===== src/rtl/hazard_forward_controller.sv =====
// hazard_forward_controller: execute-stage forwarding selects, load-use and MULT/DIV hazard stalls
//   clk, reset_n              : clock, asynchronous active-low reset
//   *_decode                  : decode-stage sources and HI/LO / MULT-DIV flags
//   *_execute (inputs)        : execute-stage sources, destination, load flag, MULT/DIV issue
//   *_memory, *_writeback     : downstream GPR and HI/LO write info
//   forward_one/two_execute   : operand A/B source select
//   stall_fetch/decode, flush_execute : combined hazard stall and bubble
//   muldiv_busy               : MULT/DIV unit in progress
module hazard_forward_controller #(
    parameter int MULDIV_CYCLES = 32
) (
    input  logic       clk,
    input  logic       reset_n,
    input  logic [4:0] rs_decode,
    input  logic [4:0] rt_decode,
    input  logic       hi_lo_read_decode,
    input  logic       muldiv_decode,
    input  logic [4:0] rs_execute,
    input  logic [4:0] rt_execute,
    input  logic       uses_lo_execute,
    input  logic       uses_hi_execute,
    input  logic [4:0] write_reg_execute,
    input  logic       reg_write_execute,
    input  logic       memory_to_register_execute,
    input  logic       muldiv_start_execute,
    input  logic [4:0] write_reg_memory,
    input  logic       reg_write_memory,
    input  logic       hi_lo_write_memory,
    input  logic [4:0] write_reg_writeback,
    input  logic       reg_write_writeback,
    input  logic       hi_lo_write_writeback,
    output logic [2:0] forward_one_execute,
    output logic [2:0] forward_two_execute,
    output logic       stall_fetch,
    output logic       stall_decode,
    output logic       flush_execute,
    output logic       muldiv_busy
);
    localparam logic [0:0] IDLE = 1'b0;
    localparam logic [0:0] BUSY = 1'b1;
    logic [0:0] state;
    logic [5:0] count;
    logic [2:0] hi_lo_code;
    logic mem_rs, mem_rt, wb_rs, wb_rt, load_use, hi_lo_stall, unused_ok;
    // reg_write_execute is implied by a load and not needed for hazard detection
    assign unused_ok = reg_write_execute;
    always_comb begin
        hi_lo_code = hi_lo_write_memory ? 3'b100 : hi_lo_write_writeback ? 3'b011 : 3'b000;
        mem_rs = reg_write_memory && write_reg_memory != 5'd0 && write_reg_memory == rs_execute;
        mem_rt = reg_write_memory && write_reg_memory != 5'd0 && write_reg_memory == rt_execute;
        wb_rs = reg_write_writeback && write_reg_writeback != 5'd0 && write_reg_writeback == rs_execute;
        wb_rt = reg_write_writeback && write_reg_writeback != 5'd0 && write_reg_writeback == rt_execute;
        forward_one_execute = uses_lo_execute ? hi_lo_code : mem_rs ? 3'b010 : wb_rs ? 3'b001 : 3'b000;
        forward_two_execute = uses_hi_execute ? hi_lo_code : mem_rt ? 3'b010 : wb_rt ? 3'b001 : 3'b000;
        load_use = memory_to_register_execute && write_reg_execute != 5'd0 &&
                   (write_reg_execute == rs_decode || write_reg_execute == rt_decode);
        // the issue cycle already blocks HI/LO readers and a second MULT/DIV
        hi_lo_stall = (muldiv_busy || muldiv_start_execute) && (hi_lo_read_decode || muldiv_decode);
        stall_fetch = load_use || hi_lo_stall;
        stall_decode = stall_fetch;
        flush_execute = stall_fetch;
    end
    assign muldiv_busy = state == BUSY;
    always_ff @(posedge clk or negedge reset_n) begin
        if (!reset_n) begin
            state <= IDLE;
            count <= 6'd0;
        end else if (state == IDLE) begin
            if (muldiv_start_execute) begin
                state <= BUSY;
                count <= 6'(MULDIV_CYCLES - 1);
            end
        end else if (count != 6'd0) begin
            count <= count - 6'd1;
        end else begin
            state <= IDLE;
        end
    end
endmodule


===== config.mk =====
export PLATFORM = ihp-sg13g2
export DESIGN_NAME = hazard_forward_controller
export DESIGN_NICKNAME = d
export VERILOG_FILES = /design/src/rtl/hazard_forward_controller.sv
export SDC_FILE = /design/constraint.sdc
export NUM_CORES = 1
export LEC_CHECK = 0
export BUFFER_PORTS_ARGS = -buffer_cell sg13g2_buf_2
export CAP_MARGIN = 20
export CORE_AREA = 18 18 81 84
export CTS_BUF_LIST = sg13g2_buf_8 sg13g2_buf_16
export DETAILED_ROUTE_END_ITERATION = 10
export DIE_AREA = 0 0 99 102
export PLACE_DENSITY = 0.67
export RECOVER_POWER = 100
export SETUP_SLACK_MARGIN = 0.15
export SYNTH_ARGS = -nofsm -noshare
export SYNTH_HDL_FRONTEND = slang
export SYNTH_SLANG_ARGS = --single-unit

===== constraint.sdc =====
create_clock -name clk -period 2.38 [get_ports clk]
set_input_delay 0.119 -clock clk [delete_from_list [all_inputs] [get_ports clk]]
set_output_delay 0.119 -clock clk [all_outputs]
set_load 0.01 [all_outputs]

==> flow_summary.json, run 1 <==
{
  "status": "completed",
  "cap_viol_max_count": 0,
  "clkLatencyLatePin_ns": 0.12,
  "critPathMaxFanout": 5,
  "highest_layer": "Metal4",
  "ys.flop_type": "dfrbpq_1",
  "synth_top_cell_area_share_pct": 24.3,
  "yosys.area.top_type": "dfrbpq_1",
  "worst_pin_slew_ns": 0.311,
  "fin_crit_ns": 1.02,
  "clk_pin_slew_ns": 0.02,
  "grt_max_degree": 8,
  "antenna_found_initial": 0,
  "grt_pass1_wl_um": 6080,
  "tapCellCount": 0,
  "ys_types": 26,
  "power.leakage_nw": 139,
  "die_area_mm2": 0.0101,
  "yosysSeqAreaShare_pct": 24.3,
  "layout-drive-gt1-share_pct": 30.8,
  "cts_resized": 0,
  "synth_cells": 101,
  "final-setup-viol-count": 0,
  "clock_skew_ns": 0.000827,
  "ant_nets": 0,
  "drv_fanout": 0,
  "io_buffers": 56,
  "wire_per_inst_um": 24.1,
  "avgSynthCellArea_um2": 14.0,
  "grt_pass1_vias": 975,
  "fin_tns_setup_ns": 0,
  "timing.hold.ws_ns": 0.241,
  "worst_ep_required_time_ns": 2.38,
  "syn_to_final_growth_pct": 38.1,
  "grt_usage_pct": 5.50,
  "rsz0062_at_grt": "false",
  "dp_hpwl_um": 3430,
  "synthTopCellsByArea": "dfrbpq_1 24%, xor2_1 20%, xnor2_1 12%",
  "synth.ff_latch_count": 7,
  "ios": 58,
  "crit_chain": "or3_1 -> nor4_1 -> a21oi_2 -> mux2_1",
  "slew_headroom_pct": 87.6,
  "yosys_warnings": 1,
  "routed_wl_um": 3830,
  "maxSlewViolCount": 0,
  "syn-cell-area_mm2": 0.00141,
  "postCtsSetupBuffers": 0,
  "vias": 862,
  "ir_drop_uv": 619,
  "hold_viol_final": 0,
  "hold_buffers": 0,
  "rows": 17,
  "min_period_over_period_pct": 42.7,
  "yosysMostFrequentCell": "xor2_1",
  "wl_metal3_um": 1370,
  "h-tree-depth": 1,
  "drtIter0Drc": 52,
  "critPathLaunchType": "flip-flop",
  "initial_utilization_pct": 35.2,
  "crit_buf_inv": 0,
  "power.density_mw_per_mm2": 307,
  "n_antenna_cell": 0,
  "fmax_ghz": 0.985,
  "overflow": 0,
  "crit_family": "simple AND/OR/NAND/NOR gates",
  "route.metal4.wl_um": 69,
  "crit_type": "reg2reg",
  "slowest_delay_ns": 0.29,
  "die_h_um": 102,
  "wl_metal2_um": 2390,
  "die_w_um": 99,
  "vias_per_cell": 5.42,
  "crit_path_end_kind": "flip-flop",
  "cts_buffers": 3,
  "design.core.area_mm2": 0.00401,
  "cpMaxStageDelayCell": "nor4_1",
  "hold_path_class": "in2reg",
  "cts_root_buffer": "buf_8",
  "gp_congestion": 0.580,
  "cts_tree": "done",
  "synthesis.nets": 149,
  "drtPass1Iterations": 4,
  "worstPathArrival_ns": 1.02,
  "layout.nets": 208,
  "clock_sinks": 7,
  "synth_commonest_cells": "19 x xor2_1, 12 x xnor2_1, 8 x o21ai_1, 7 x dfrbpq_1, 7 x nor3_1",
  "clk_path_buf_depth": 2,
  "drc": 0
}
[layout by cell type, fill, tap and decap left out, types with 2 or more instances in the layout]
cell type  instances
buf_2             45
xor2_1            19
xnor2_1           12
buf_1             11
o21ai_1            8
nor3_1             7
dfrbpq_1           7
inv_1              6
nand4_1            5
nand2_1            5
nor4_1             4
and2_1             4
nor2_1             4
nand3_1            4
a21o_1             3
buf_8              3
or4_1              2
and3_1             2
[report_power, final]
group | switching, W | internal, W
registers | 0.0000340 | 0.000232
clock network | 0.0000338 | 0.0000937
logic | 0.000101 | 0.000102
[final cells by class]
class                      instances  area (µm²)
inverter                           5        27.2
clock buffer                       3        70.8
fill                             250        2060
sequential                         7         343
clock inverter                     1        5.44
timing repair buffer              56         488
multi-input combinational         87        1010
[routing by layer]
metal	global-route usage, %	vias to the layer above
Metal5	0	-
Metal4	0	0
Metal3	7.36	16
Metal2	15.5	372
Metal1	-	474
[worst min-delay path: stages]
cell,delay (ns)
buf_2,0.07
nand2_1,0.06
nand3_1,0.07
[cell families (layout without fill, tap and decap cells)]
family / Yosys count / in the layout / synth area share, %
mux: 1 / 1 / 1.29
flops: 7 / 7 / 24.3
buf+inv: 7 / 65 / 3.09
simple gates: 40 / 40 / 28.1
xor+xnor: 31 / 31 / 31.9
compound gates: 15 / 15 / 11.3
[final timing paths]
path / startpoint / to / slack, ns / cells after the start
worst min-delay path: muldiv_start_execute / count[4]$_DFFE_PN0P_ / 0.24 / 3
max in group asynchronous: reset_n / count[4]$_DFFE_PN0P_ / 2.03 / 1
worst min register to register: count[5]$_DFFE_PN0P_ / count[5]$_DFFE_PN0P_ / 0.29 / 1
min in group asynchronous: reset_n / count[0]$_DFFE_PN0P_ / 0.33 / 1
worst max-delay path: count[0]$_DFFE_PN0P_ / count[0]$_DFFE_PN0P_ / 1.36 / 4
worst max register to register: count[0]$_DFFE_PN0P_ / count[0]$_DFFE_PN0P_ / 1.36 / 4
[per-stage QoR]
stage | cells | area (µm²) | power, W | setup slack, ns | util, %
floorplan | 101 | 1410 | 0.000395 | 1.55 | -
global placement | 155 | 1900 | 0.000468 | 1.42 | 47.5
detailed placement | 155 | 1900 | 0.000481 | 1.41 | 47.5
CTS | 159 | 1980 | 0.000611 | 1.41 | 49.4
global route | 159 | 1950 | 0.000633 | 1.29 | 48.6
finish | 159 | 1950 | 0.000597 | 1.36 | 48.6
[registers in the layout, indices dropped and copies added, names as in the netlist]
signal       cells
muldiv_busy      1
count            6
No activity file was read; power rests on OpenSTA's default activity.
==> run 2: changes to the inputs <==
- clock period: 2.38 -> 1 ns (I/O delays scaled with it)
==> flow_summary.json, run 2 (synthesized netlist as in run 1, its figures left out) <==
{
  "power.density_mw_per_mm2": 738,
  "die_area_mm2": 0.0101,
  "crit_path_end_kind": "flip-flop",
  "largest_reg_flops": 6,
  "final-seq-area_um2": 348,
  "grt_max_degree": 8,
  "layout_commonest_cell": "buf_2",
  "status": "completed",
  "final_cells": 168,
  "cts_buffers": 3,
  "grt_usage_pct": 5.59,
  "hold_viol_final": 0,
  "regMostFlops": "count",
  "die_h_um": 102,
  "final_cell_mix": "45 x buf_2, 19 x xor2_1, 17 x buf_1",
  "maxSlewViolCount": 0,
  "min_period_over_period_pct": 81.7,
  "ant_nets": 0,
  "gp_congestion": 0.579,
  "layout-drive-gt1-share_pct": 35.7,
  "layout.nets": 217,
  "hold_buffers": 0,
  "cts_tree": "done",
  "clock_skew_ns": 0.000187,
  "crit_type": "reg2reg",
  "fin_tns_setup_ns": 0,
  "ir_drop_uv": 1880,
  "power.leakage_nw": 129,
  "dp_hpwl_um": 3470,
  "slew_headroom_pct": 92.1,
  "multi_input_area_mm2": 0.00104,
  "grt_pass1_wl_um": 6260,
  "vias_per_cell": 5.67,
  "final-setup-viol-count": 0,
  "drc": 0,
  "rsz0062_at_grt": "true",
  "hold_path_class": "in2reg",
  "clk_path_buf_depth": 2,
  "critPathMaxFanout": 4,
  "fin_crit_ns": 0.817,
  "worst_ep_required_time_ns": 1.00,
  "syn_to_final_growth_pct": 50.7,
  "rows": 17,
  "clock_sinks": 7,
  "h-tree-depth": 1,
  "drv_fanout": 0,
  "dp.cells": 155,
  "overflow": 0,
  "die_w_um": 99,
  "fin_util_pct": 53.0,
  "worst_pin_slew_ns": 0.198,
  "ios": 58,
  "worstPathArrival_ns": 0.82,
  "tapCellCount": 0,
  "drtIter0Drc": 83,
  "clkLatencyLatePin_ns": 0.12,
  "wire_per_inst_um": 24.5,
  "n_antenna_cell": 0,
  "dpl_worst_slack_ns": 0.0918,
  "grt_pass1_vias": 959,
  "fillers": 247,
  "initial_utilization_pct": 35.2,
  "fmax_ghz": 1.22,
  "clk_pin_slew_ns": 0.02,
  "routed_wl_um": 4110,
  "vias": 952,
  "design.core.area_mm2": 0.00401,
  "critPathLaunchType": "flip-flop",
  "cap_viol_max_count": 0,
  "layout_setup_ws_ns": 0.183,
  "cts_root_buffer": "buf_8",
  "drtPass1Iterations": 4,
  "io_buffers": 56,
  "antenna_found_initial": 0
}
## run 2: timing repair
item / 4_1_cts / 5_1_grt
setup endpoints to repair: 1 / 12
setup buffers: 1 / 8
resized for setup: 0 / 16
pin swaps: 1 / 14
endpoints found under the hold margin: 0 / 0
## run 2: layout make-up
class / count / area share (%)
clock inverters: 1 / 0.256
multi-input cells: 87 / 49.1
inverters: 5 / 1.54
flip-flops and latches: 7 / 16.4
repair buffers: 65 / 29.4
clock buffers: 3 / 3.33
## run 2: power breakdown
| part | internal, W | switching (W) | total (W) |
|---|---|---|---|
| Combinational | 0.000317 | 0.000299 | 0.000616 |
| Sequential | 0.000564 | 0.0000813 | 0.000645 |
| Clock | 0.000223 | 0.0000837 | 0.000307 |
## run 2: per-layer routing
layer	vias to the layer above	wire, µm	track usage, %	share of wire (%)
Metal4	0	52	0.141	1.3
Metal2	442	2580	15.7	63
Metal5	-	0	0	0
Metal3	16	1480	7.36	36
Metal1	494	-	-	-
## run 2: final timing paths
| path | from | endpoint | slack, ns | cells after the start |
|---|---|---|---|---|
| min | muldiv_start_execute | count[4]$_DFFE_PN0P_ | 0.16 | 3 |
| min reg2reg | count[5]$_DFFE_PN0P_ | count[5]$_DFFE_PN0P_ | 0.30 | 1 |
| max | count[2]$_DFFE_PN0P_ | count[0]$_DFFE_PN0P_ | 0.18 | 4 |
| max reg2reg | count[2]$_DFFE_PN0P_ | count[0]$_DFFE_PN0P_ | 0.18 | 4 |
| min in group asynchronous | reset_n | count[0]$_DFFE_PN0P_ | 0.26 | 1 |
| max in group asynchronous | reset_n | count[4]$_DFFE_PN0P_ | 0.72 | 1 |
## run 2: worst max-delay path, cell delays in order (launching register included)
cell and delay [ns]:
dfrbpq_2 0.19, or3_1 0.18, nor4_2 0.14, a21oi_1 0.06
mux2_1 0.12
## run 2: stage by stage
stage | hold slack (ns) | area [µm²] | total power, W
CTS | 0.164 | 1990 | 0.00145
floorplan | 0.147 | 1410 | 0.000941
finish | 0.161 | 2120 | 0.00157
global route | 0.183 | 2120 | 0.00166
detailed placement | 0.289 | 1900 | 0.00114
global placement | 0.278 | 1900 | 0.00111
==> run 3: changes to the inputs <==
- clock period: 1 -> 0.8 ns (I/O delays scaled with it)
==> flow_summary.json, run 3 (synthesized netlist as in run 1, its figures left out) <==
{
  "wl_metal2_um": 2620,
  "p_comb_share_pct": 45.0,
  "drtIter0Drc": 50,
  "worstPathArrival_ns": 0.73,
  "largest_reg_flops": 6,
  "ios": 58,
  "cts_buffers": 3,
  "wl_metal3_um": 1530,
  "clkLatencyLatePin_ns": 0.12,
  "clock_skew_ns": 0.000846,
  "hold_buffers": 0,
  "n_antenna_cell": 0,
  "crit_path_end_kind": "output port",
  "fmax_ghz": 1.30,
  "drc": 0,
  "gp_congestion": 0.554,
  "min_period_over_period_pct": 96.0,
  "internal_power_w": 0.00151,
  "antenna_found_initial": 0,
  "initial_utilization_pct": 35.2,
  "maxSlewViolCount": 0,
  "status": "completed",
  "die_w_um": 99,
  "hold_viol_final": 0,
  "power.density_mw_per_mm2": 835,
  "clock_sinks": 7,
  "fillers": 211,
  "route.metal4.wl_um": 215,
  "vias_per_cell": 5.44,
  "rr_worst_depth": 4,
  "p_sw_share_pct": 27.6,
  "syn_to_final_growth_pct": 77.2,
  "critPathMaxFanout": 3,
  "tapCellCount": 0,
  "dp_hpwl_um": 3430,
  "power_switching_w": 0.000575,
  "worst_ep_required_time_ns": 0.76,
  "die_area_mm2": 0.0101,
  "design.core.area_mm2": 0.00401,
  "grt_usage_pct": 5.83,
  "p_clk_share_pct": 18.1,
  "rsz0062_at_grt": "true",
  "power.leakage_nw": 118,
  "rrSetupSlack_ns": 0.03,
  "routed_wl_um": 4360,
  "crit_type": "in2out",
  "layout_commonest_cell": "buf_2",
  "holdPathEnd": "count[3]$_DFFE_PN0P_",
  "critPathLaunchType": "primary input",
  "cap_viol_max_count": 0,
  "fin_util_pct": 62.3,
  "regMostFlops": "count",
  "reg2reg_from": "count[1]$_DFFE_PN0P_",
  "clk_path_buf_depth": 2,
  "ant_nets": 0,
  "rows": 17,
  "drv_fanout": 0,
  "hold_path_class": "in2reg",
  "fin_crit_ns": 0.768,
  "grt_pass1_vias": 1028,
  "wire_per_inst_um": 25.1,
  "power_frac_seq_pct": 36.9,
  "ir_drop_uv": 4820,
  "dp.cells": 162,
  "grt_max_degree": 8,
  "final_cell_mix": "39 x buf_2, 19 x xor2_1, 16 x buf_1",
  "timing.hold.worst.start": "muldiv_start_execute",
  "cts_tree": "done",
  "overflow": 0,
  "drtPass1Iterations": 4,
  "io_buffers": 56,
  "h-tree-depth": 1,
  "cts_root_buffer": "buf_8",
  "critical_path.reg2reg.endpoint": "count[0]$_DFFE_PN0P_",
  "final_cells": 174,
  "layout-drive-gt1-share_pct": 40.2,
  "fin_tns_setup_ns": 0,
  "slew_headroom_pct": 91.9,
  "die_h_um": 102,
  "final-setup-viol-count": 0,
  "grt_pass1_wl_um": 6470,
  "vias": 947,
  "clk_pin_slew_ns": 0.02,
  "worst_pin_slew_ns": 0.203,
  "layout.nets": 223,
  "hold_depth": 3
}
run 3: changes by cell type in the layout (fill, tap and decap cells not counted), moves of 2 or more:
cell	before	now
nor4_2	1	3
buf_2	45	39
nor4_1	3	1
buf_16	1	6
buf_8	5	12
run 3: final cells by class:
type                    count  area, µm²  share of cell area (%)
flip-flops and latches      7        348                    13.9
repair buffers             71        969                    38.8
multi-input cells          87       1070                    42.9
clock inverters             1       5.44                   0.218
clock buffers               3       70.8                    2.83
inverters                   5       32.7                    1.31
run 3: timing repair:
action,4_1_cts,5_1_grt
pin swaps,21,11
endpoints found under the hold margin,0,0
setup endpoints to repair,14,14
setup buffers,5,3
gates resized for setup,21,13
run 3: worst max path at each step:
stage / startpoint / end / slack [ns] / depth (start not counted)
finish: write_reg_writeback[0] / forward_two_execute[0] / 0.03 / 6
global route: write_reg_writeback[3] / forward_one_execute[0] / -0.03 / 6
CTS: write_reg_writeback[2] / forward_two_execute[0] / 0.03 / 6
detailed placement: write_reg_writeback[3] / forward_two_execute[0] / -0.01 / 6
global placement: write_reg_memory[3] / forward_one_execute[1] / 0.02 / 6
floorplan: count[1]$_DFFE_PN0P_ / count[0]$_DFFE_PN0P_ / 0.03 / 4
run 3: power groups by stage:
stage,logic (W),clock network [W],registers [W]
2_1_floorplan,0.000401,0,0.000790
3_3_place_gp,0.000703,0,0.000768
3_5_place_dp,0.000717,0,0.000777
4_1_cts,0.000888,0.000383,0.000778
5_1_grt,0.00104,0.000398,0.000786
6_report,0.000938,0.000377,0.000770
run 3: layer usage:
layer | vias up | global-route usage, % | part of all wire (%)
Metal5 | - | 0 | 0
Metal4 | 0 | 0.517 | 4.9
Metal3 | 35 | 7.80 | 35
Metal2 | 401 | 15.9 | 60
Metal1 | 511 | - | -
run 3: critical path: stages:
cell and delay (ns):
buf_16 0.06, or4_1 0.20, o21ai_1 0.15, nor4_2 0.08, a21o_1 0.12, buf_2 0.08
run 3: per-stage QoR:
stage | area (µm²) | hold WS [ns] | setup slack (ns) | power, W
finish | 2500 | 0.165 | 0.0318 | 0.00208
global route | 2500 | 0.188 | -0.0345 | 0.00222
CTS | 2310 | 0.157 | 0.0288 | 0.00205
detailed placement | 1960 | 0.275 | -0.0147 | 0.00149
global placement | 1960 | 0.268 | 0.0165 | 0.00147
floorplan | 1420 | 0.137 | 0.0252 | 0.00119
